$ cat src/rtl/vdma_burst_scheduler_pkg.sv
// Shared definitions for the VDMA burst scheduler: scheduler state encoding,
// channel direction constants and the beat-size helper.
package vdma_sched_pkg;

    typedef enum logic [1:0] {
        ST_IDLE,
        ST_ARB,
        ST_ISSUE,
        ST_WAIT_DONE
    } sched_state_t;

    localparam logic DIR_WR = 1'b0;
    localparam logic DIR_RD = 1'b1;

    // Bytes moved per AXI beat for a given data-bus width in bits.
    function automatic int unsigned beat_bytes(input int unsigned dsize);
        return dsize / 8;
    endfunction

endpackage

$ cat src/rtl/vdma_burst_scheduler_chan_tracker.sv
// Per-channel frame position tracker for the VDMA burst scheduler.
// Keeps the current line index, beats remaining in the line and the line
// start address, and derives the next burst length and byte address.
//
// Ports:
//   clock, rst_n              clock / async active-low reset
//   load                      restart at line 0 of the frame (uses cfg inputs)
//   advance                   the burst of n beats has completed
//   frame_base, line_stride   byte address of line 0 / distance between lines
//   line_beats, vactive       beats per line / lines per frame
//   n                         beats in the next burst, min(BURST_LEN, beats_left)
//   addr                      byte address of the next burst
//   line_start                next burst begins a line
//   line_end                  next burst finishes the line
//   frame_wrap                next burst finishes the last line of the frame
module vdma_chan_tracker
    import vdma_sched_pkg::*;
#(
    parameter int unsigned AXI_DSIZE = 512,
    parameter int unsigned ASIZE     = 32,
    parameter int unsigned BURST_LEN = 32
) (
    input  logic             clock,
    input  logic             rst_n,
    input  logic             load,
    input  logic             advance,
    input  logic [ASIZE-1:0] frame_base,
    input  logic [ASIZE-1:0] line_stride,
    input  logic [15:0]      line_beats,
    input  logic [15:0]      vactive,
    output logic [8:0]       n,
    output logic [ASIZE-1:0] addr,
    output logic             line_start,
    output logic             line_end,
    output logic             frame_wrap
);

    localparam int unsigned BEAT_BYTES = beat_bytes(AXI_DSIZE);
    localparam logic [15:0] BURST_MAX  = 16'(BURST_LEN);

    logic [15:0]      line_idx;
    logic [15:0]      beats_left;
    logic [15:0]      beats_done;
    logic [ASIZE-1:0] line_addr;
    logic             last_line;

    assign n          = (beats_left > BURST_MAX) ? 9'(BURST_LEN) : beats_left[8:0];
    assign beats_done = line_beats - beats_left;
    assign addr       = line_addr + ASIZE'(beats_done) * ASIZE'(BEAT_BYTES);
    assign line_start = (beats_left == line_beats);
    assign line_end   = (beats_left <= BURST_MAX);
    assign last_line  = (line_idx == vactive - 16'd1);
    assign frame_wrap = line_end && last_line;

    always_ff @(posedge clock or negedge rst_n) begin
        if (!rst_n) begin
            line_idx   <= '0;
            beats_left <= '0;
            line_addr  <= '0;
        end else if (load) begin
            line_idx   <= '0;
            beats_left <= line_beats;
            line_addr  <= frame_base;
        end else if (advance) begin
            if (line_end) begin
                beats_left <= line_beats;
                if (last_line) begin
                    line_idx  <= '0;
                    line_addr <= frame_base;
                end else begin
                    line_idx  <= line_idx + 16'd1;
                    line_addr <= line_addr + line_stride;
                end
            end else begin
                beats_left <= beats_left - 16'(n);
            end
        end
    end

endmodule

$ cat src/rtl/vdma_burst_scheduler.sv
// VDMA burst scheduler: shares one AXI burst-command port between the write
// channel (drains the write stream FIFO into memory) and the read channel
// (fills the read stream FIFO from memory) over a single-frame buffer.
//
// Ports:
//   clock, rst_n                  clock / async active-low reset
//   enable                        run request; config latched on its rising edge
//   frame_base, line_stride       frame geometry in bytes
//   line_beats, vactive           beats per line / lines per frame
//   wr_data_count, rd_space       write FIFO fill / read FIFO free space
//   cmd_valid, cmd_ready          burst command handshake
//   cmd_dir, cmd_addr, cmd_len    command payload (0 = write, len = beats-1)
//   cmd_done                      completion pulse of the outstanding burst
//   busy                          scheduler not idle
//   lines_stored                  lines written but not yet read back
//   wr_frame_done, rd_frame_done  one-cycle pulses when a channel wraps
//   cfg_err                       latched configuration was invalid
module vdma_burst_scheduler
    import vdma_sched_pkg::*;
#(
    parameter int unsigned AXI_DSIZE = 512,
    parameter int unsigned ASIZE     = 32,
    parameter int unsigned BURST_LEN = 32,
    parameter int unsigned CSIZE     = 10
) (
    input  logic             clock,
    input  logic             rst_n,
    input  logic             enable,
    input  logic [ASIZE-1:0] frame_base,
    input  logic [ASIZE-1:0] line_stride,
    input  logic [15:0]      line_beats,
    input  logic [15:0]      vactive,
    input  logic [CSIZE-1:0] wr_data_count,
    input  logic [CSIZE-1:0] rd_space,
    output logic             cmd_valid,
    input  logic             cmd_ready,
    output logic             cmd_dir,
    output logic [ASIZE-1:0] cmd_addr,
    output logic [7:0]       cmd_len,
    input  logic             cmd_done,
    output logic             busy,
    output logic [15:0]      lines_stored,
    output logic             wr_frame_done,
    output logic             rd_frame_done,
    output logic             cfg_err
);

    sched_state_t state, next_state;

    logic             enable_q;
    logic             latch;
    logic             cfg_ok;
    logic             last_grant;
    logic [ASIZE-1:0] cfg_base, cfg_stride;
    logic [15:0]      cfg_beats, cfg_vactive;
    logic [ASIZE-1:0] eff_base, eff_stride;
    logic [15:0]      eff_beats, eff_vactive;

    logic [8:0]       wr_n, rd_n, sel_n;
    logic [ASIZE-1:0] wr_addr, rd_addr, sel_addr;
    logic             wr_line_start, wr_line_end, wr_frame_wrap;
    logic             rd_line_start, rd_line_end, rd_frame_wrap;
    logic             wr_adv, rd_adv, done_evt;
    logic             wr_elig, rd_elig, any_elig, grant_dir;

    assign latch  = (state == ST_IDLE) && enable && !enable_q;
    assign cfg_ok = (line_beats != '0) && (vactive != '0);

    // The trackers reload in the latch cycle, before the config registers
    // hold the new values, so they see the live inputs at that moment.
    assign eff_base    = latch ? frame_base  : cfg_base;
    assign eff_stride  = latch ? line_stride : cfg_stride;
    assign eff_beats   = latch ? line_beats  : cfg_beats;
    assign eff_vactive = latch ? vactive     : cfg_vactive;

    assign done_evt = (state == ST_WAIT_DONE) && cmd_done;
    assign wr_adv   = done_evt && (cmd_dir == DIR_WR);
    assign rd_adv   = done_evt && (cmd_dir == DIR_RD);

    vdma_chan_tracker #(
        .AXI_DSIZE (AXI_DSIZE),
        .ASIZE     (ASIZE),
        .BURST_LEN (BURST_LEN)
    ) u_wr_trk (
        .clock       (clock),
        .rst_n       (rst_n),
        .load        (latch),
        .advance     (wr_adv),
        .frame_base  (eff_base),
        .line_stride (eff_stride),
        .line_beats  (eff_beats),
        .vactive     (eff_vactive),
        .n           (wr_n),
        .addr        (wr_addr),
        .line_start  (wr_line_start),
        .line_end    (wr_line_end),
        .frame_wrap  (wr_frame_wrap)
    );

    vdma_chan_tracker #(
        .AXI_DSIZE (AXI_DSIZE),
        .ASIZE     (ASIZE),
        .BURST_LEN (BURST_LEN)
    ) u_rd_trk (
        .clock       (clock),
        .rst_n       (rst_n),
        .load        (latch),
        .advance     (rd_adv),
        .frame_base  (eff_base),
        .line_stride (eff_stride),
        .line_beats  (eff_beats),
        .vactive     (eff_vactive),
        .n           (rd_n),
        .addr        (rd_addr),
        .line_start  (rd_line_start),
        .line_end    (rd_line_end),
        .frame_wrap  (rd_frame_wrap)
    );

    // Occupancy only gates a channel when it is about to open a new line.
    always_comb begin
        wr_elig  = (32'(wr_data_count) >= 32'(wr_n)) &&
                   (!wr_line_start || (lines_stored < cfg_vactive));
        rd_elig  = (32'(rd_space) >= 32'(rd_n)) &&
                   (!rd_line_start || (lines_stored != '0));
        any_elig = wr_elig || rd_elig;
        if (wr_elig && rd_elig) begin
            grant_dir = ~last_grant;
        end else begin
            grant_dir = wr_elig ? DIR_WR : DIR_RD;
        end
        sel_n    = (grant_dir == DIR_WR) ? wr_n : rd_n;
        sel_addr = (grant_dir == DIR_WR) ? wr_addr : rd_addr;
    end

    always_ff @(posedge clock or negedge rst_n) begin
        if (!rst_n) begin
            state <= ST_IDLE;
        end else begin
            state <= next_state;
        end
    end

    always_comb begin
        next_state = state;
        case (state)
            ST_IDLE: begin
                if (latch && cfg_ok) begin
                    next_state = ST_ARB;
                end
            end
            ST_ARB: begin
                if (!enable) begin
                    next_state = ST_IDLE;
                end else if (any_elig) begin
                    next_state = ST_ISSUE;
                end
            end
            ST_ISSUE: begin
                if (cmd_ready) begin
                    next_state = ST_WAIT_DONE;
                end
            end
            ST_WAIT_DONE: begin
                if (cmd_done) begin
                    next_state = enable ? ST_ARB : ST_IDLE;
                end
            end
            default: next_state = ST_IDLE;
        endcase
    end

    assign cmd_valid = (state == ST_ISSUE);
    assign busy      = (state != ST_IDLE);

    always_ff @(posedge clock or negedge rst_n) begin
        if (!rst_n) begin
            enable_q      <= 1'b0;
            cfg_base      <= '0;
            cfg_stride    <= '0;
            cfg_beats     <= '0;
            cfg_vactive   <= '0;
            cfg_err       <= 1'b0;
            last_grant    <= DIR_RD;
            cmd_dir       <= DIR_WR;
            cmd_addr      <= '0;
            cmd_len       <= '0;
            lines_stored  <= '0;
            wr_frame_done <= 1'b0;
            rd_frame_done <= 1'b0;
        end else begin
            enable_q      <= enable;
            wr_frame_done <= 1'b0;
            rd_frame_done <= 1'b0;

            if (latch) begin
                cfg_base     <= frame_base;
                cfg_stride   <= line_stride;
                cfg_beats    <= line_beats;
                cfg_vactive  <= vactive;
                cfg_err      <= !cfg_ok;
                lines_stored <= '0;
            end

            if ((state == ST_ARB) && enable && any_elig) begin
                cmd_dir    <= grant_dir;
                last_grant <= grant_dir;
                cmd_addr   <= sel_addr;
                cmd_len    <= 8'(sel_n - 9'd1);
            end

            if (wr_adv) begin
                if (wr_line_end && (lines_stored < cfg_vactive)) begin
                    lines_stored <= lines_stored + 16'd1;
                end
                wr_frame_done <= wr_frame_wrap;
            end
            if (rd_adv) begin
                if (rd_line_end && (lines_stored != '0)) begin
                    lines_stored <= lines_stored - 16'd1;
                end
                rd_frame_done <= rd_frame_wrap;
            end
        end
    end

endmodule

$ cat config.mk
export PLATFORM = asap7
export DESIGN_NAME = vdma_burst_scheduler
export DESIGN_NICKNAME = d
export VERILOG_FILES = /design/src/rtl/vdma_burst_scheduler_pkg.sv /design/src/rtl/vdma_burst_scheduler_chan_tracker.sv /design/src/rtl/vdma_burst_scheduler.sv
export SDC_FILE = /design/constraint.sdc
export NUM_CORES = 1
export LEC_CHECK = 0
export BUFFER_PORTS_ARGS = -buffer_cell BUFx4_ASAP7_75t_R
export CORE_ASPECT_RATIO = 2
export CORE_UTILIZATION = 55
export CORNER = BC
export CTS_CLUSTER_SIZE = 12
export DETAILED_ROUTE_END_ITERATION = 10
export PLACE_DENSITY = 0.75
export SYNTH_ARGS = -nofsm -noshare
export SYNTH_HDL_FRONTEND = slang
export SYNTH_SLANG_ARGS = --single-unit
$ cat constraint.sdc
# times in ps, capacitances in fF
create_clock -name clock -period 1570 [get_ports clock]
set_clock_uncertainty 5 [all_clocks]
set_input_delay 314 -clock clock [delete_from_list [all_inputs] [get_ports clock]]
set_output_delay 314 -clock clock [all_outputs]
set_load 5 [all_outputs]
$ cat asap7_excerpts/config.mk
# From asap7/config.mk (excerpt)
# A value set with ?= is a default, which the design's own settings replace.
export DONT_USE_CELLS          = *x1p*_ASAP7* *xp*_ASAP7*
export DONT_USE_CELLS          += SDF* ICG*
export IO_PLACER_H             ?= M4
export IO_PLACER_V             ?= M5
export PLACE_DENSITY ?= 0.60
export MIN_ROUTING_LAYER       ?= M2
export MIN_CLK_ROUTING_LAYER   ?= M4
export MAX_ROUTING_LAYER       ?= M7
$ cat asap7_excerpts/tech.lef
# From asap7/lef/asap7_tech_1x_201209.lef (excerpt)
LAYER M2
  TYPE ROUTING ;
  DIRECTION HORIZONTAL ;
  WIDTH 0.018 ;
  PITCH 0.045 0.036 ;
END M2
LAYER M3
  TYPE ROUTING ;
  DIRECTION VERTICAL ;
  PITCH 0.036 ;
  WIDTH 0.018 ;
END M3
LAYER M4
  TYPE ROUTING ;
  DIRECTION HORIZONTAL ;
  PITCH 0.048 ;
  WIDTH 0.024 ;
END M4
LAYER M5
  TYPE ROUTING ;
  DIRECTION VERTICAL ;
  PITCH 0.048 ;
  WIDTH 0.024 ;
END M5
LAYER M6
  TYPE ROUTING ;
  DIRECTION HORIZONTAL ;
  PITCH 0.064 ;
  WIDTH 0.032 ;
END M6
LAYER M7
  TYPE ROUTING ;
  DIRECTION VERTICAL ;
  PITCH 0.064 ;
  WIDTH 0.032 ;
  TYPE ROUTING ;
  DIRECTION VERTICAL ;
END M7
# From asap7/lef/asap7sc7p5t_28_R_1x_220121a.lef (excerpt)
SITE asap7sc7p5t
  CLASS CORE ;
  SIZE 0.054 BY 0.270 ;
END asap7sc7p5t
$ cat asap7_excerpts/setRC.tcl
# From asap7/setRC.tcl (excerpt)
# Resistance in kohm and capacitance in fF, per um of wire. Final timing uses extracted values instead.
set_layer_rc -layer M2 -resistance 4.62311E-02 -capacitance 1.84542E-01
set_layer_rc -layer M3 -resistance 3.63251E-02 -capacitance 1.53955E-01
set_layer_rc -layer M4 -resistance 2.03083E-02 -capacitance 1.89434E-01
set_layer_rc -layer M5 -resistance 1.93005E-02 -capacitance 1.71593E-01
set_layer_rc -layer M6 -resistance 1.18619E-02 -capacitance 1.76146E-01
set_layer_rc -layer M7 -resistance 1.25311E-02 -capacitance 1.47030E-01
set_wire_rc -signal -resistance 3.23151E-02 -capacitance 1.73323E-01
set_wire_rc -clock -resistance 5.13971E-02 -capacitance 1.44549E-01
$ cat asap7_excerpts/cells.lib
/* Parts of the Liberty data used for synthesis and timing (excerpt, values as in the source). It
   holds, for a selection of cell families, the type with the most total area after synthesis (run
   1). It also covers part of the worst setup path after synthesis (run 1). Delay tables are given
   for some arcs of that path. Of an arc's conditions, only those that set its delay on the path are
   kept. The other tables are samples, cut to their first index points. Units and nominal
   conditions, the same in each file, are given once. Everything else is left out. */
/* asap7/lib/NLDM/asap7sc7p5t_AO_RVT_FF_nldm_211120.lib.gz */
library (asap7sc7p5t_AO_RVT_FF_nldm_211120) {
  delay_model : table_lookup;
  capacitive_load_unit (1,ff);
  leakage_power_unit : "1pW";
  time_unit : "1ps";
  voltage_unit : "1V";
  nom_temperature : 0;
  nom_voltage : 0.77;
  operating_conditions (PVT_0P77V_0C) {
    process : 1;
    temperature : 0;
    voltage : 0.77;
  }
  lu_table_template (delay_template_7x7_x1) {
    variable_1 : input_net_transition;
    variable_2 : total_output_net_capacitance;
  }
  cell (AO21x1_ASAP7_75t_R) {
    area : 0.08748;
    leakage_power () {
      value : 82.0151;
    }
    pin (Y) {
      direction : output;
      function : "(A1 * A2) + (B)";
    }
    pin (A1) {
      direction : input;
      capacitance : 0.620008;
      rise_capacitance : 0.620008;
      fall_capacitance : 0.611597;
    }
    pin (A2) {
      direction : input;
      capacitance : 0.634173;
      rise_capacitance : 0.634173;
      fall_capacitance : 0.634001;
    }
    pin (B) {
      direction : input;
      capacitance : 0.634463;
      rise_capacitance : 0.626818;
      fall_capacitance : 0.634463;
    }
  }
  cell (AO221x1_ASAP7_75t_R) {
    area : 0.1458;
    pin (Y) {
      direction : output;
      function : "(A1 * A2) + (B1 * B2) + (C)";
      timing () {
        related_pin : "C";
        timing_sense : positive_unate;
        timing_type : combinational;
        when : "(A1 * !A2 * B1 * !B2)";
        cell_fall (delay_template_7x7_x1) {
          index_1 ("5, 10, 20, 40, 80, 160, 320");
          index_2 ("0.72, 1.44, 2.88, 5.76, 11.52, 23.04, 46.08");
          values ( \
            "20.9785, 23.5442, 27.8095, 35.2134, 48.896, 75.6456, 128.899", \
            "22.1031, 24.6781, 28.9409, 36.3468, 50.0355, 76.7738, 130.036", \
            "24.3661, 26.9338, 31.2034, 38.6154, 52.3054, 79.046, 132.306", \
            "28.2095, 30.8302, 35.1951, 42.6487, 56.3436, 83.0767, 136.345", \
            "34.0068, 36.7538, 41.2167, 48.8218, 62.7163, 89.6263, 142.861", \
            "42.6049, 45.5528, 50.1804, 57.9306, 71.8951, 98.8605, 152.445", \
            "55.3827, 58.6774, 63.7571, 71.9128, 86.1203, 113.055, 166.373" \
          );
        }
      }
    }
    pin (A1) {
      direction : input;
      capacitance : 0.524398;
      rise_capacitance : 0.51688;
      fall_capacitance : 0.524398;
    }
    pin (A2) {
      direction : input;
      capacitance : 0.490212;
      rise_capacitance : 0.487368;
      fall_capacitance : 0.490212;
    }
    pin (B1) {
      direction : input;
      capacitance : 0.570435;
      rise_capacitance : 0.570421;
      fall_capacitance : 0.570435;
    }
    pin (B2) {
      direction : input;
      capacitance : 0.537586;
      rise_capacitance : 0.537586;
      fall_capacitance : 0.532511;
    }
    pin (C) {
      direction : input;
      capacitance : 0.534412;
      rise_capacitance : 0.526688;
      fall_capacitance : 0.534412;
    }
  }
}
/* asap7/lib/NLDM/asap7sc7p5t_INVBUF_RVT_FF_nldm_220122.lib.gz */
library (asap7sc7p5t_INVBUF_RVT_FF_nldm_211120) {
  lu_table_template (delay_template_7x7_x1) {
    variable_1 : input_net_transition;
    variable_2 : total_output_net_capacitance;
  }
  cell (INVx1_ASAP7_75t_R) {
    area : 0.04374;
    pin (Y) {
      direction : output;
      function : "!A";
      timing () {
        related_pin : "A";
        timing_sense : negative_unate;
        timing_type : combinational;
        cell_fall (delay_template_7x7_x1) {
          index_1 ("5, 10, 20, 40, 80, 160, 320");
          index_2 ("0.72, 1.44, 2.88, 5.76, 11.52, 23.04, 46.08");
          values ( \
            "4.69356, 6.37879, 9.72935, 16.3992, 29.7051, 56.2699, 109.458", \
            "5.91043, 7.93671, 11.3697, 17.9746, 31.2557, 57.8164, 110.967", \
            "7.4414, 10.1602, 14.3589, 21.2492, 34.4354, 61.0358, 114.182", \
            "9.35102, 13.0167, 18.6943, 27.2499, 40.9069, 67.4718, 120.526", \
            "11.6061, 16.525, 24.021, 35.6269, 53.035, 80.1167, 133.667", \
            "14.0438, 20.6049, 30.6629, 45.8437, 69.4384, 104.651, 159.314", \
            "15.9662, 24.7547, 38.2493, 58.9832, 90.5531, 137.12, 207.424" \
          );
        }
      }
    }
    pin (A) {
      direction : input;
      capacitance : 0.683716;
      rise_capacitance : 0.683678;
      fall_capacitance : 0.683716;
    }
  }
}
/* asap7/lib/NLDM/asap7sc7p5t_OA_RVT_FF_nldm_211120.lib.gz */
library (asap7sc7p5t_OA_RVT_FF_nldm_211120) {
  cell (OA21x2_ASAP7_75t_R) {
    area : 0.10206;
    leakage_power () {
      value : 118.393;
    }
    pin (Y) {
      direction : output;
      function : "(A1 * B) + (A2 * B)";
    }
    pin (A1) {
      direction : input;
      capacitance : 0.618357;
      rise_capacitance : 0.61012;
      fall_capacitance : 0.618357;
    }
    pin (A2) {
      direction : input;
      capacitance : 0.64849;
      rise_capacitance : 0.64849;
      fall_capacitance : 0.648421;
    }
    pin (B) {
      direction : input;
      capacitance : 0.636321;
      rise_capacitance : 0.636321;
      fall_capacitance : 0.629252;
    }
  }
}
/* asap7/lib/NLDM/asap7sc7p5t_SIMPLE_RVT_FF_nldm_211120.lib.gz */
library (asap7sc7p5t_SIMPLE_RVT_FF_nldm_250407) {
  lu_table_template (delay_template_7x7) {
    variable_1 : input_net_transition;
    variable_2 : total_output_net_capacitance;
  }
  cell (NAND2x1_ASAP7_75t_R) {
    area : 0.08748;
    cell_leakage_power : 73.0228;
    leakage_power () {
      value : 73.0228;
    }
    pin (Y) {
      direction : output;
      function : "(!A) + (!B)";
    }
    pin (A) {
      direction : input;
      capacitance : 1.07898;
      rise_capacitance : 1.07898;
      fall_capacitance : 1.04531;
    }
    pin (B) {
      direction : input;
      capacitance : 1.08055;
      rise_capacitance : 1.07894;
      fall_capacitance : 1.08055;
    }
  }
  cell (OR4x1_ASAP7_75t_R) {
    area : 0.10206;
    pin (Y) {
      direction : output;
      function : "(A) + (B) + (C) + (D)";
      timing () {
        related_pin : "C";
        timing_sense : positive_unate;
        timing_type : combinational;
        cell_fall (delay_template_7x7) {
          index_1 ("5, 10, 20, 40, 80, 160, 320");
          index_2 ("0.72, 1.44, 2.88, 5.76, 11.52, 23.04, 46.08");
          values ( \
            "25.011, 27.8934, 32.5978, 40.5182, 54.6336, 81.568, 134.871", \
            "25.9044, 28.7735, 33.4832, 41.4054, 55.5268, 82.4623, 135.765", \
            "27.6714, 30.5369, 35.2469, 43.1719, 57.2928, 84.2386, 137.544", \
            "30.6466, 33.6204, 38.3894, 46.3987, 60.5524, 87.5018, 140.802", \
            "35.292, 38.3431, 43.2666, 51.441, 65.8672, 92.9728, 146.29", \
            "43.4682, 46.7068, 51.8352, 60.2463, 74.8031, 102.075, 155.58", \
            "58.0273, 61.5575, 67.1063, 75.9418, 90.8791, 118.162, 171.656" \
          );
        }
      }
    }
    pin (A) {
      direction : input;
      capacitance : 0.65693;
      rise_capacitance : 0.65693;
      fall_capacitance : 0.65538;
    }
    pin (B) {
      direction : input;
      capacitance : 0.613645;
      rise_capacitance : 0.602144;
      fall_capacitance : 0.613645;
    }
    pin (C) {
      direction : input;
      capacitance : 0.612334;
      rise_capacitance : 0.599666;
      fall_capacitance : 0.612334;
    }
    pin (D) {
      direction : input;
      capacitance : 0.630443;
      rise_capacitance : 0.61667;
      fall_capacitance : 0.630443;
    }
  }
  cell (XNOR2x2_ASAP7_75t_R) {
    area : 0.16038;
    cell_leakage_power : 154.365;
    leakage_power () {
      value : 154.365;
    }
    pin (Y) {
      direction : output;
      function : "(A * B) + (!A * !B)";
    }
    pin (A) {
      direction : input;
      capacitance : 1.08224;
      rise_capacitance : 1.07583;
      fall_capacitance : 1.08224;
    }
    pin (B) {
      direction : input;
      capacitance : 1.01434;
      rise_capacitance : 1.01434;
      fall_capacitance : 0.918217;
    }
  }
}
/* asap7/lib/NLDM/asap7sc7p5t_SEQ_RVT_FF_nldm_220123.lib */
library (asap7sc7p5t_SEQ_RVT_FF_nldm_220123) {
  power_lut_template (passive_power_template_7x1) {
    variable_1 : input_transition_time;
  }
  cell (DFFASRHQNx1_ASAP7_75t_R) {
    area : 0.37908;
    leakage_power () {
      value : 190.671;
    }
    pin (QN) {
      direction : output;
      function : "IQN";
    }
    pin (CLK) {
      direction : input;
      capacitance : 0.503152;
      rise_capacitance : 0.503152;
      fall_capacitance : 0.502958;
      internal_power () {
        when : "(!D * !RESETN * !SETN * !QN)";
        rise_power (passive_power_template_7x1) {
          index_1 ("5, 10");
          values ( \
            "0.3345, 0.32966" \
          );
        }
      }
    }
    pin (D) {
      direction : input;
      capacitance : 0.623429;
      rise_capacitance : 0.623429;
      fall_capacitance : 0.620511;
    }
    pin (RESETN) {
      direction : input;
      capacitance : 0.802909;
      rise_capacitance : 0.802909;
      fall_capacitance : 0.800303;
    }
    pin (SETN) {
      direction : input;
      capacitance : 1.16446;
      rise_capacitance : 1.16211;
      fall_capacitance : 1.16446;
    }
    ff (IQN,IQNN) {
      clear : "!SETN";
      clocked_on : "CLK";
      next_state : "!D";
      preset : "!RESETN";
    }
  }
}
# Yosys cells after proc, flatten, opt, wreduce, memory -nomap -nowiden
# Index checks and enable logic that the tools add are counted.
# Widths: inputs -> output; s select.
op_classes:
  n_reduce_logical: 35
  n_addsub: 14
  magnitude_cmp: 7
  n_mux: 46
  n_eq_ne: 11
  n_bitwise: 2
ops:
  columns: ["op", "count"]
  rows:
  - ["$mux 32", 11]
  - ["$mux 16", 21]
  - ["$add 32x22->32", 2]
  - ["$add 32x32->32", 2]
  - ["$eq 16x16->1", 4]
  - ["$add 16x1->16 const B", 3]
  - ["$reduce_bool 16->1", 3]
  - ["$gt 16x6->1 const B", 2]
  - ["$le 16x6->1 const B", 2]
  - ["$sub 16x1->16 const B", 2]
  - ["$sub 16x16->16", 2]
  - ["$sub 16x9->16", 2]
  - ["$ge 10x9->1", 2]
  - ["$mux 9", 2]
  - ["$logic_and 1x1->1", 16]
  - ["$lt 16x16->1", 1]
  - ["$mux 2", 5]
  - ["$reduce_bool 2->1", 5]
  - ["$mux 8", 1]
  - ["$pmux 2 s4", 1]
  - ["$sub 8x1->8 const B", 1]
  - ["$mux 1", 5]
  - ["$eq 2x2->1 const B", 2]
  - ["$logic_not 1->1", 4]
  - ["9 further kinds", 14]
word_totals:
  word_cells: 135
  ff_bits: 288
  input_bits: 121
  output_inout_bits: 62

# Longest topological paths before layout
# Gate-level depths: netlist (run 1).
logic_depth:
  ltp_word: 12
  mapped_depth: 23
  depth_no_buf: 19

# Cells and area by module
# From an unflattened synthesis (run 1), not the netlist that was laid out.
hier_totals:
  hier_cells: 2703
  area_unflattened_um2: 358.435
modules_own_cells:
  columns: ["module", "area_each_um2", "instances", "cells_each", "seq_area_each_um2"]
  rows:
  - ["vdma_chan_tracker", 115.080, 2, 905, 24.261]
  - ["vdma_burst_scheduler", 128.275, 1, 893, 60.653]

# Worst setup path before layout (run 1)
# No wires, ideal clock.
synth_timing:
  kind: "input-to-reg"
  startpoint: "in enable"
  endpoint: "reg cmd_addr[28]"
  stages: 22
  t_required_ps: 1550.1
  arrival_time_ps: 838.5
  setup_ps: 14.9
  n_path_buf: 3
  slack_ps: 711.7
  cell_sequence: "AND4x2 > BUFx6f > BUFx3 > BUFx2 > AND3x1 > NOR2x1 > FAx1 > FAx1 > INVx1 > OA21x2 > OA31x2 > AO221x1 > OA211x2 > OA31x2 > OA21x2 > OR4x1 > OA211x2 > OAI21x1 > AOI221x1 > OR5x1 > XNOR2x2 > OA222x2"
synth_via:
  elab_chain_cells: 10
  word_cells_on_any_way: 22
  cone_classes: "add/sub (4); eq/ne (2); mux (4); reduce/logical (12)"
synth_rtl:
  columns: ["element", "line", "source"]
  rows:
  - ["start: declaration", "vdma_burst_scheduler.sv:28", "input logic enable,"]
  - ["branches (longest 10 deep; another with $add 32x22->32)", null, null]
  - ["end signal: assignment", "vdma_burst_scheduler.sv:208", "cmd_addr <= sel_addr;"]
  - ["end: declaration", "vdma_burst_scheduler.sv:38", "output logic [ASIZE-1:0] cmd_addr,"]
# Parallel ways; which one is timed is not known.
# A chain may end at the register's enable or synchronous reset.

# Worst setup path after layout (run 1)
layout_timing:
  startpoint: "in enable"
  endpoint: "reg u_rd_trk.line_addr[21]"
layout_via:
  elab_chain_cells: 9
  word_cells_on_any_way: 15
  cone_classes: "add/sub (2); eq/ne (1); mux (7); reduce/logical (5)"
layout_rtl:
  columns: ["element", "line", "source"]
  rows:
  - ["$logic_and 1x1->1 (*) (2 in series)", "vdma_burst_scheduler.sv:66", "assign latch = (state == ST_IDLE) && enable && !enable_q;"]
  - ["$mux 16", null, null]
  - ["$sub 16x1->16", "vdma_burst_scheduler_chan_tracker.sv:52", "assign last_line = (line_idx == vactive - 16'd1);"]
  - ["$eq 16x16->1", "vdma_burst_scheduler_chan_tracker.sv:52", null]
  - ["$mux 32", "vdma_burst_scheduler_chan_tracker.sv:67", "if (last_line) begin"]
  - ["$mux 32", "vdma_burst_scheduler_chan_tracker.sv:65", "if (line_end) begin"]
  - ["$mux 32", "vdma_burst_scheduler_chan_tracker.sv:64", "end else if (advance) begin"]
  - ["$mux 32", "vdma_burst_scheduler_chan_tracker.sv:60", "end else if (load) begin"]
  - ["end signal: assignment", "vdma_burst_scheduler_chan_tracker.sv:63", "line_addr <= frame_base;"]
  - ["end signal: assignment", "vdma_burst_scheduler_chan_tracker.sv:69", "line_addr <= frame_base;"]
  - ["end signal: assignment", "vdma_burst_scheduler_chan_tracker.sv:72", "line_addr <= line_addr + line_stride;"]
  - ["end: declaration", "vdma_burst_scheduler_chan_tracker.sv:44", "logic [ASIZE-1:0] line_addr;"]
# Mark *: on every way between the ends. The rest lies on a longest branch, timed or not. The select of a mux whose other input is x is not followed.

# Cells and area after synthesis (run 1), for the excerpt's cell types
synth_cells_by_type:
  columns: ["cell", "count", "area_um2"]
  rows:
  - ["DFFASRHQNx1", 286, 108.417]
  - ["XNOR2x2", 225, 36.086]
  - ["AO21x1", 258, 22.570]
  - ["OA21x2", 188, 19.187]
  - ["NAND2x1", 212, 18.546]
  - ["INVx1", 302, 13.209]
  - ["AO221x1", 57, 8.311]
  - ["OR4x1", 65, 6.634]
  - ["other types (37)", 1491, 158.280]
  - ["total", 3084, 391.240]

# Worst setup path after synthesis (run 1), arc by arc
# No wires, ideal clock.
synth_path_start:
  kind: "input-to-reg"
  port_arrival_ps: 314.0
synth_path_arcs:
  columns: ["cell", "pins", "edges", "input_slew_ps", "fanout", "load_fF", "cell_delay_ps", "out_arrival_ps"]
  rows:
  - ["AND4x2", "B to Y", "rise to rise", 0.0, 5, 4.17, 29.8, 343.8]
  - ["BUFx6f", "A to Y", "rise to rise", 20.4, 10, 8.13, 18.3, 362.1]
  - ["BUFx3", "A to Y", "rise to rise", 11.8, 10, 6.89, 19.2, 381.3]
  - ["BUFx2", "A to Y", "rise to rise", 16.9, 10, 7.61, 25.2, 406.4]
  - ["AND3x1", "C to Y", "rise to rise", 25.5, 2, 1.71, 22.9, 429.4]
  - ["NOR2x1", "A to Y", "rise to fall", 15.1, 1, 1.65, 12.2, 441.6]
  - ["FAx1", "CI to SN", "fall to fall", 14.2, 1, 2.24, 48.2, 489.8]
  - ["FAx1", "B to CON", "fall to rise", 40.8, 1, 0.68, 24.4, 514.2]
  - ["INVx1", "A to Y", "rise to fall", 30.7, 4, 4.03, 19.8, 534.0]
  - ["OA21x2", "A2 to Y", "fall to fall", 25.8, 1, 0.55, 21.1, 555.1]
  - ["OA31x2", "B1 to Y", "fall to fall", 6.8, 1, 0.53, 17.9, 573.0]
  - ["AO221x1", "C to Y", "fall to fall", 7.3, 2, 1.15, 23.0, 596.0]
  - ["OA211x2", "A2 to Y", "fall to fall", 11.3, 3, 2.17, 25.4, 621.4]
  - ["OA31x2", "A1 to Y", "fall to fall", 13.1, 1, 0.62, 17.2, 638.6]
  - ["OA21x2", "A1 to Y", "fall to fall", 7.6, 2, 1.71, 18.0, 656.6]
  - ["OR4x1", "C to Y", "fall to fall", 8.8, 2, 1.95, 30.2, 686.9]
  - ["OA211x2", "A2 to Y", "fall to fall", 16.2, 2, 2.00, 26.5, 713.4]
  - ["OAI21x1", "A2 to Y", "fall to rise", 12.7, 3, 2.66, 14.5, 727.9]
  - ["AOI221x1", "B1 to Y", "rise to fall", 21.7, 5, 3.84, 27.9, 755.7]
  - ["OR5x1", "E to Y", "fall to fall", 46.0, 1, 0.92, 37.5, 793.2]
  - ["XNOR2x2", "B to Y", "fall to rise", 12.8, 1, 0.56, 21.1, 814.3]
  - ["OA222x2", "B2 to Y", "rise to rise", 6.5, 1, 0.62, 24.2, 838.5]
synth_path_end:
  arrival_time_ps: 838.5
  t_required_ps: 1550.1
  slack_ps: 711.7

==> flow_metrics.py, run 1 <==
metrics = {
    "drt": {
        "drt_pass1_iterations": 4,
        "drc": 0,
        "wl_um": 11400,
        "drtAntennaViolNets": 0,
        "vias": 31400,
        "avgRoutedWirePerCell_um": 3.10,
        "drtIter0Drc": 744,
        "vias_per_cell": 8.53,
    },
    "logic_synthesis": {
        "synth_area_um2": 391,
        "netlist_instances": 3084,
        "synthXorXnorAreaFrac_pct": 10.6,
        "synth-warning-count": 1,
        "synth_top_area_cell": "DFFASRHQNx1",
        "syn_avg_cell_area_um2": 0.127,
        "synth-main-ff-cell": "DFFASRHQNx1",
        "synth-simple-area-share_pct": 25.0,
        "synthAdderAreaFrac_pct": 3.42,
        "synth-compound-area-share_pct": 26.1,
        "synth.top_cell.area_share_pct": 27.7,
        "synth_comb_area_leader": "compound AO/OA/AOI/OAI gates",
        "ys_top_cells_by_area": "DFFASRHQNx1, XNOR2x2, AO21x1",
        "synth-seq-cells": 286,
        "synth.distinct_cells": 45,
        "async_reset_ff_share_pct": 100,
        "seq_area_frac_synth_pct": 27.7,
    },
    "floorplan": {
        "die-area_um2": 828,
        "core-area_um2": 705,
        "rows": 139,
        "io_pins": 183,
        "die_h_um": 39.7,
        "chipWidth_um": 20.9,
        "initial_utilization_pct": 55.5,
    },
    "power_and_ir_drop": {
        "swShare_pct": 43.7,
        "powerDensity_nw_per_um2": 8900,
        "power_frac_comb_pct": 76.6,
        "p_int_mw": 2.13,
        "clkPwrFrac_pct": 7.1,
        "p_total_mw": 3.79,
        "p_leak_nw": 256,
        "switching_power_mw": 1.66,
        "ir_drop_v": 0.00294,
        "p_seq_share_pct": 16.3,
    },
    "sta": {
        "period_needed_ps": 920,
        "drv_slew": 0,
        "worstMarginPinSlew_ps": 283,
        "fin_ws_ps": 650,
        "fmax_ghz": 1.09,
        "fin_crit_sh_pct": 58.6,
        "setup_tns_ps": 0,
        "rsz0062_at_grt": "no",
        "slew_headroom_pct": 11.6,
        "finalSetupViolations": 0,
        "whs_ps": 34.9,
        "hold_viol": 0,
    },
    "clocking": {
        "cts_buffers": 27,
        "path_clk_slew_ps": 11,
        "cts_buffer_depth": 3,
        "post_cts_resized": 0,
        "cts_max_level": 1,
        "cts_setup_buffers": 0,
        "clk_latency_ps": 78,
        "cts_tree": "built",
        "root_buffer": "BUFx8",
        "cts_sinks": 286,
        "hold_buffers": 0,
    },
    "final_layout": {
        "design_area_um2": 426,
        "layout.nets": 3526,
        "n_fill_cell": 3791,
        "antennaDiodeCount": 0,
        "finalNonFillerCells": 3674,
        "syn_to_final_growth_pct": 8.87,
        "finish.utilization_pct": 60.4,
        "drive_gt1_share_pct": 35.3,
    },
    "grt": {
        "grt_pass1_vias": 28700,
        "overflow": 0,
        "grt_start_max_net_pins": 99,
        "grt_pass1_wl_um": 16500,
        "grt_use_total_pct": 16.1,
    },
    "status": {
        "outcome": "complete, no violations",
    },
    "placement": {
        "pre_cts_ws_ps": 600,
        "port_buffers": 182,
        "hpwl_um": 8770,
        "dp_cells": 3645,
        "gp_congestion": 0.629,
        "dpl_cell_area_um2": 417,
    },
    "hold_path": {
        "hold_class": "register to register",
        "holdPathStages": 1,
        "hold_start": "u_rd_trk.line_addr[31]",
        "min_to": "u_rd_trk.line_addr[31]",
    },
    "setup_path": {
        "cp_max_fo": 70,
        "slowest_stage": "NOR2x1",
        "worstPathRequired_ps": 1623,
        "crit_chain": "BUFx4 > AND4x2 > BUFx3 > AND2x2 > OA222x2 > AND3x1 > AND5x1 > AND2x2 > AND3x1 > OR2x2 > OA21x2 > AND5x1 > NOR2x1 > AO21x1 > NAND2x1 > AND3x1",
        "slowest_delay_ps": 88,
        "cp.depth": 16,
        "crit_buf_inv": 2,
        "cp_common_cell": "AND3x1",
        "r2r_cells": 15,
        "timing.rr.end": "u_rd_trk.line_addr[21]",
        "crit_arrival_ps": 972,
        "r2r-start": "state[1]",
        "setup.worst_path.start_class": "primary input",
        "critPathCaptureType": "register",
        "cp_top_family": "simple AND/OR/NAND/NOR gates",
        "r2r_slack_ps": 816,
        "worstSetupPathType": "primary input to register",
    },
    "job": {
        "maxCapViolations": 0,
    },
}
[worst max-delay path by stage]
stage	startpoint	to	slack, ps
6_report	enable	u_rd_trk.line_addr[21]	650
5_1_grt	enable	u_rd_trk.line_addr[21]	645
4_1_cts	enable	u_rd_trk.line_addr[21]	676
3_5_place_dp	enable	u_rd_trk.line_addr[21]	600
3_3_place_gp	enable	u_rd_trk.line_addr[21]	606
2_1_floorplan	enable	cmd_addr[28]	712
[placed cells by master, fill, tap and decap left out, types with 11 or more instances in the layout]
| cell type | Yosys | final |
|---|---|---|
| INVx1 | 302 | 302 |
| DFFASRHQNx1 | 286 | 286 |
| TIEHIx1 | 1 | 286 |
| AO21x1 | 258 | 258 |
| XNOR2x2 | 225 | 225 |
| NAND2x1 | 212 | 212 |
| OA21x2 | 188 | 188 |
| AND2x2 | 181 | 181 |
| BUFx4 | 0 | 181 |
| OR3x1 | 162 | 162 |
| OR2x2 | 122 | 121 |
| NOR2x1 | 116 | 116 |
| AND3x1 | 94 | 94 |
| OAI21x1 | 92 | 92 |
| MAJx2 | 88 | 88 |
| OA211x2 | 72 | 72 |
| OR4x1 | 65 | 65 |
| AO221x1 | 57 | 57 |
| AND4x1 | 46 | 46 |
| AOI21x1 | 34 | 34 |
| XOR2x2 | 32 | 32 |
| AO22x1 | 26 | 26 |
| AO32x1 | 26 | 26 |
| BUFx16f | 0 | 24 |
| OAI22x1 | 19 | 19 |
| OA31x2 | 19 | 19 |
| AOI22x1 | 19 | 19 |
| NOR3x1 | 18 | 18 |
| OA22x2 | 16 | 16 |
| NAND3x1 | 16 | 15 |
| AND5x1 | 15 | 15 |
| AOI211x1 | 14 | 14 |
| OR5x1 | 12 | 12 |
| BUFx3 | 10 | 12 |
| AOI221x1 | 11 | 11 |
[registers in the layout, indices dropped and copies added, names as in the netlist]
name and flops:
u_rd_trk.beats_left 16, rd_frame_done 1, cfg_base 32, u_wr_trk.line_idx 16, cfg_beats 16, lines_stored 16, u_wr_trk.beats_left 16, cmd_len 6
last_grant 1, u_wr_trk.line_addr 32, cmd_addr 32, wr_frame_done 1, enable_q 1, state 2, u_rd_trk.line_idx 16, u_rd_trk.line_addr 32
cmd_dir 1, cfg_vactive 16, cfg_stride 32, cfg_err 1
[metal layers]
layer | wire, um | vias up | track usage, %
M1 | - | 11100 | -
M2 | 3090 | 17500 | 29.4
M3 | 6430 | 2374 | 38.8
M4 | 1150 | 364 | 2.48
M5 | 707 | 12 | 6.65
M6 | 5 | 6 | 0.0151
M7 | 17 | - | 0.201
[synthesized netlist by cell type, types with 11 or more instances]
cell type and n:
AND2x2 181, AND3x1 94, AND4x1 46, AND5x1 15
AO21x1 258, AO221x1 57, AO22x1 26, AO32x1 26
AOI211x1 14, AOI21x1 34, AOI221x1 11, AOI22x1 19
BUFx2 184, DFFASRHQNx1 286, INVx1 302, MAJx2 88
NAND2x1 212, NAND3x1 16, NOR2x1 116, NOR3x1 18
OA211x2 72, OA21x2 188, OA22x2 16, OA31x2 19
OAI21x1 92, OAI22x1 19, OR2x2 122, OR3x1 162
OR4x1 65, OR5x1 12, XNOR2x2 225, XOR2x2 32
[area by class of cell]
class | count | area (um^2) | area share, %
Multi-Input combinational cell | 2298 | 255 | 59.9
Clock buffer | 28 | 8.40 | 1.97
Timing Repair Buffer | 195 | 19.8 | 4.65
Sequential cell | 286 | 108 | 25.5
Tap cell | 278 | 8.11 | 1.90
Inverter | 302 | 13.2 | 3.10
Clock inverter | 1 | 0.437 | 0.103
Tie cell | 286 | 12.5 | 2.94
[cells by family after synthesis]
kind of cell	after synthesis
AO/OA/AOI/OAI	882
AND/OR/NAND/NOR	1060
flip-flops	286
XOR/XNOR	259
other	1
buffers and inverters	499
adder cells (fa/ha/maj)	97
[power groups by stage]
| stage | clock (mW) | combinational (mW) | sequential [mW] |
|---|---|---|---|
| CTS | 0.270 | 2.88 | 0.613 |
| global route | 0.278 | 2.98 | 0.623 |
| finish | 0.269 | 2.91 | 0.616 |
| global placement | 0 | 2.84 | 0.615 |
| detailed placement | 0 | 2.87 | 0.618 |
| floorplan | 0 | 2.64 | 0.529 |
No activity file was read; power rests on OpenSTA's default activity.
==> inputs of run 2 (changes only) <==
Settings changed: PLACE_DENSITY 0.75 to 0.78.
Clock period 1570 ps to 825 ps, I/O delays scaled along.
==> flow_metrics.py, run 2 (synthesis gave the netlist of run 1 again) <==
metrics = {
    "sta": {
        "slew_headroom_pct": -5.89,
        "fmax_ghz": 1.48,
        "setup_tns_ps": 0,
        "worstMarginPinSlew_ps": 339,
        "hold_viol": 0,
        "period_needed_ps": 676,
        "finalSetupViolations": 0,
        "whs_ps": 33.6,
        "drv_slew": 31,
        "rsz0062_at_grt": "no",
        "fin_crit_sh_pct": 81.9,
    },
    "setup_path": {
        "r2r_cells": 15,
        "crit_chain": "BUFx4 > AND4x2 > AND2x2 > OR2x2 > FAx1 > FAx1 > INVx1 > OA21x2 > OA31x2 > AO221x1 > OA211x2 > OA31x2 > OA21x2 > OR4x1 > OA211x2 > OAI21x1 > AOI221x1 > OR5x1 > XNOR2x2 > OA222x2",
        "slowest_delay_ps": 52,
        "slowest_stage": "FAx1",
        "worstSetupPathType": "primary input to register",
        "critPathCaptureType": "register",
        "r2r-start": "state[1]",
        "r2r_slack_ps": 167,
        "worstPathRequired_ps": 878,
        "timing.rr.end": "cmd_addr[23]",
        "crit_arrival_ps": 729,
        "setup.worst_path.start_class": "primary input",
        "cp-startpoint": "enable",
        "cp_max_fo": 16,
    },
    "grt": {
        "grt_pass1_wl_um": 16400,
        "grt_start_max_net_pins": 92,
        "overflow": 0,
        "grt_use_total_pct": 15.9,
        "grt_pass1_vias": 28800,
    },
    "final_layout": {
        "antennaDiodeCount": 0,
        "design_area_um2": 428,
        "finish.utilization_pct": 60.6,
        "drive_gt1_share_pct": 35.6,
        "syn_to_final_growth_pct": 9.27,
        "layout.nets": 3539,
        "n_fill_cell": 3796,
        "layout_common_cells": "INVx1, DFFASRHQNx1, TIEHIx1",
        "layout_commonest_cell": "INVx1",
    },
    "drt": {
        "avgRoutedWirePerCell_um": 3.04,
        "wl_um": 11200,
        "drt_pass1_iterations": 4,
        "drc": 0,
        "vias": 31500,
        "vias_per_cell": 8.54,
        "drtAntennaViolNets": 0,
        "drtIter0Drc": 728,
    },
    "hold_path": {
        "holdPathStages": 1,
        "min_to": "u_rd_trk.line_addr[31]",
        "hold_start": "u_rd_trk.line_addr[31]",
        "hold_class": "register to register",
    },
    "floorplan": {
        "die-area_um2": 828,
        "io_pins": 183,
        "die_h_um": 39.7,
        "core-area_um2": 705,
        "initial_utilization_pct": 55.5,
        "chipWidth_um": 20.9,
        "rows": 139,
    },
    "clocking": {
        "cts_tree": "built",
        "clk_latency_ps": 80,
        "cts_sinks": 286,
        "path_clk_slew_ps": 11,
        "cts_setup_buffers": 0,
        "hold_buffers": 0,
        "cts_buffer_depth": 3,
        "post_cts_resized": 0,
        "cts_max_level": 1,
        "cts_buffers": 27,
        "root_buffer": "BUFx8",
    },
    "status": {
        "violations": "slew limit",
        "outcome": "complete, but fails checks",
    },
    "placement": {
        "gp_congestion": 0.650,
        "dpl_cell_area_um2": 419,
        "hpwl_um": 8730,
        "port_buffers": 182,
    },
    "job": {
        "maxCapViolations": 0,
    },
    "power_and_ir_drop": {
        "powerDensity_nw_per_um2": 16900,
        "p_leak_nw": 258,
        "p_total_mw": 7.21,
        "ir_drop_v": 0.00602,
    },
}
[run 2: changes by cell type in the layout (fill, tap and decap cells not counted), sizes merged]
cell  delta
BUF     +13
[run 2: routing by layer]
layer / vias up / global-route usage (%) / routed length [um]
M7: - / 0.154 / 12
M6: 2 / 0 / 0
M5: 2 / 6.78 / 730
M4: 396 / 2.48 / 1190
M3: 2490 / 37.8 / 6250
M2: 17500 / 29.4 / 3020
M1: 11100 / - / -
[run 2: area by class of cell]
class,instances,area [um^2],area share [%]
timing repair buffer,208,21.4,5.00
tap,278,8.11,1.90
clock buffer,28,8.40,1.96
clock inverter,1,0.437,0.102
inverter,302,13.2,3.09
multi-input combinational,2298,255,59.7
tie,286,12.5,2.93
sequential,286,108,25.4
[run 2: worst max-delay path by stage]
stage / slack (ps) / cells past startpoint / endpoint
2_1_floorplan: 116 / 22 / cmd_addr[28]
3_3_place_gp: 89 / 20 / cmd_addr[28]
3_5_place_dp: 85 / 20 / cmd_addr[28]
4_1_cts: 160 / 20 / cmd_addr[28]
5_1_grt: 143 / 20 / cmd_addr[28]
6_report: 149 / 20 / cmd_addr[28]
[run 2: worst max-delay path: cells and delay by family]
family                   cells  cell delay [ps]
buffers and inverters        2               41
AO/OA/AOI/OAI               10              232
adder cells (fa/ha/maj)      2               80
AND/OR/NAND/NOR              5              178
XOR/XNOR                     1               22
[run 2: power by group]
part / leakage (nW) / internal [mW] / switching (mW)
clock: 8.70 / 0.294 / 0.217
combinational: 216 / 2.95 / 2.58
sequential: 33.3 / 0.834 / 0.341
[run 2: through the flow]
stage          instances  setup WS (ps)
2_1_floorplan       3369            116
5_1_grt             3687            143
3_3_place_gp        3658           89.5
4_1_cts             3687            160
3_5_place_dp        3658           84.6
6_report            3687            149
==> inputs of run 3 (changes only) <==
Settings changed: PLACE_DENSITY 0.78 to 0.75.
Clock period 825 ps to 670 ps, I/O delays scaled along.
==> flow_metrics.py, run 3 (synthesis gave the netlist of run 1 again) <==
metrics = {
    "clocking": {
        "clk_latency_ps": 80,
        "cts_max_level": 1,
        "post_cts_resized": 0,
        "cts_sinks": 286,
        "cts_buffers": 27,
        "path_clk_slew_ps": 10,
        "cts_setup_buffers": 0,
        "cts_tree": "built",
        "cts_buffer_depth": 3,
        "root_buffer": "BUFx8",
        "hold_buffers": 0,
    },
    "drt": {
        "vias": 31700,
        "drtAntennaViolNets": 0,
        "wl_um": 11500,
        "avgRoutedWirePerCell_um": 3.10,
        "drtIter0Drc": 760,
        "drc": 0,
        "drt_pass1_iterations": 4,
        "vias_per_cell": 8.53,
    },
    "setup_path": {
        "cp_max_fo": 7,
        "crit_chain": "BUFx4 > AND4x2 > AND2x2 > OR2x2 > FAx1 > FAx1 > INVx1 > OA21x2 > OA31x2 > AO221x1 > OA211x2 > OA31x2 > OA21x2 > OR4x1 > OA211x2 > OAI21x1 > AOI221x1 > OR5x1 > XNOR2x2 > OA222x2",
        "setup.worst_path.start_class": "primary input",
        "crit_arrival_ps": 650,
        "critPathCaptureType": "register",
        "worstPathRequired_ps": 724,
        "r2r-start": "state[0]",
        "slowest_stage": "FAx1",
        "slowest_delay_ps": 44,
        "cp-startpoint": "enable",
        "worstSetupPathType": "primary input to register",
    },
    "sta": {
        "period_needed_ps": 596,
        "setup_tns_ps": 0,
        "rsz0062_at_grt": "no",
        "drv_slew": 0,
        "worstMarginPinSlew_ps": 255,
        "finalSetupViolations": 0,
        "fin_crit_sh_pct": 88.9,
        "slew_headroom_pct": 20.2,
        "fmax_ghz": 1.68,
        "hold_viol": 0,
    },
    "power_and_ir_drop": {
        "powerDensity_nw_per_um2": 20800,
        "ir_drop_v": 0.00866,
        "p_total_mw": 8.96,
        "p_leak_nw": 261,
    },
    "floorplan": {
        "rows": 139,
        "initial_utilization_pct": 55.5,
        "io_pins": 183,
        "die_h_um": 39.7,
        "die-area_um2": 828,
        "core-area_um2": 705,
        "chipWidth_um": 20.9,
    },
    "final_layout": {
        "layout.nets": 3566,
        "syn_to_final_growth_pct": 9.92,
        "finish.utilization_pct": 61.0,
        "multi_input_area_um2": 255,
        "regArea_um2": 108,
        "layout_commonest_cell": "INVx1",
        "n_fill_cell": 3742,
        "layout_common_cells": "INVx1, DFFASRHQNx1, TIEHIx1",
        "finalNonFillerCells": 3714,
        "antennaDiodeCount": 0,
        "drive_gt1_share_pct": 36.1,
    },
    "job": {
        "maxCapViolations": 0,
    },
    "grt": {
        "grt_pass1_vias": 29100,
        "grt_pass1_wl_um": 16700,
        "grt_use_total_pct": 16.3,
        "grt_start_max_net_pins": 96,
        "overflow": 0,
    },
    "placement": {
        "port_buffers": 182,
        "gp_congestion": 0.637,
        "dp_cells": 3685,
        "hpwl_um": 9030,
    },
    "hold_path": {
        "hold_class": "register to register",
        "hold_start": "cmd_addr[15]",
    },
    "status": {
        "outcome": "complete, no violations",
    },
}
## run 3: cell types whose count changed in the layout (fill, tap and decap cells not counted), sizes merged
cell  previous run  this run
BUF            236       263
## run 3: final timing paths
path / depth (start not counted) / slack, ps / end
setup / recovery: 20 / 74 / cmd_addr[28]
hold / removal: 1 / 34 / cmd_addr[15]
setup reg to reg: 19 / 77 / cmd_addr[28]
hold reg to reg: 1 / 34 / cmd_addr[15]
max in group asynchronous: 2 / 451 / cfg_beats[13]
min in group asynchronous: 1 / 56 / cmd_addr[1]
## run 3: layout make-up
| type | instances | area share, % |
|---|---|---|
| multi-input cells | 2298 | 59.3 |
| repair buffers | 235 | 5.56 |
| inverters | 302 | 3.07 |
| tie cells | 286 | 2.91 |
| flip-flops and latches | 286 | 25.2 |
| clock inverters | 1 | 0.102 |
| clock buffers | 28 | 1.95 |
| well taps | 278 | 1.89 |
## run 3: per-stage QoR
step           area (um^2)  hold slack, ps  setup slack, ps
2_1_floorplan          404            32.1             7.04
3_3_place_gp           421            33.3             14.0
3_5_place_dp           421            33.8             8.44
4_1_cts                430            34.1             85.5
5_1_grt                430            35.1             67.0
6_report               430            34.2             74.1
## run 3: per-layer routing
metal | vias to the layer above | routed length, um | share of wire (%) | track usage, %
M7 | - | 29 | 0.25 | 0.334
M6 | 10 | 6 | 0.052 | 0.0828
M5 | 11 | 796 | 6.9 | 7.20
M4 | 446 | 1170 | 10 | 2.74
M3 | 2537 | 6480 | 56 | 39.4
M2 | 17500 | 3010 | 26 | 28.9
M1 | 11200 | - | - | -
## run 3: power by group
part | total [mW] | internal (mW) | switching [mW]
registers | 1.44 | 1.03 | 0.412
logic | 6.89 | 3.66 | 3.23
clock network | 0.632 | 0.363 | 0.269
total | 8.96 | 5.05 | 3.91
## run 3: worst max-delay path, delay by kind of cell
family          cells  cell delay (ps)
fa+ha+maj           2               69
simple gates        5              163
buf+inv             2               32
xor+xnor            1               22
compound gates     10              221
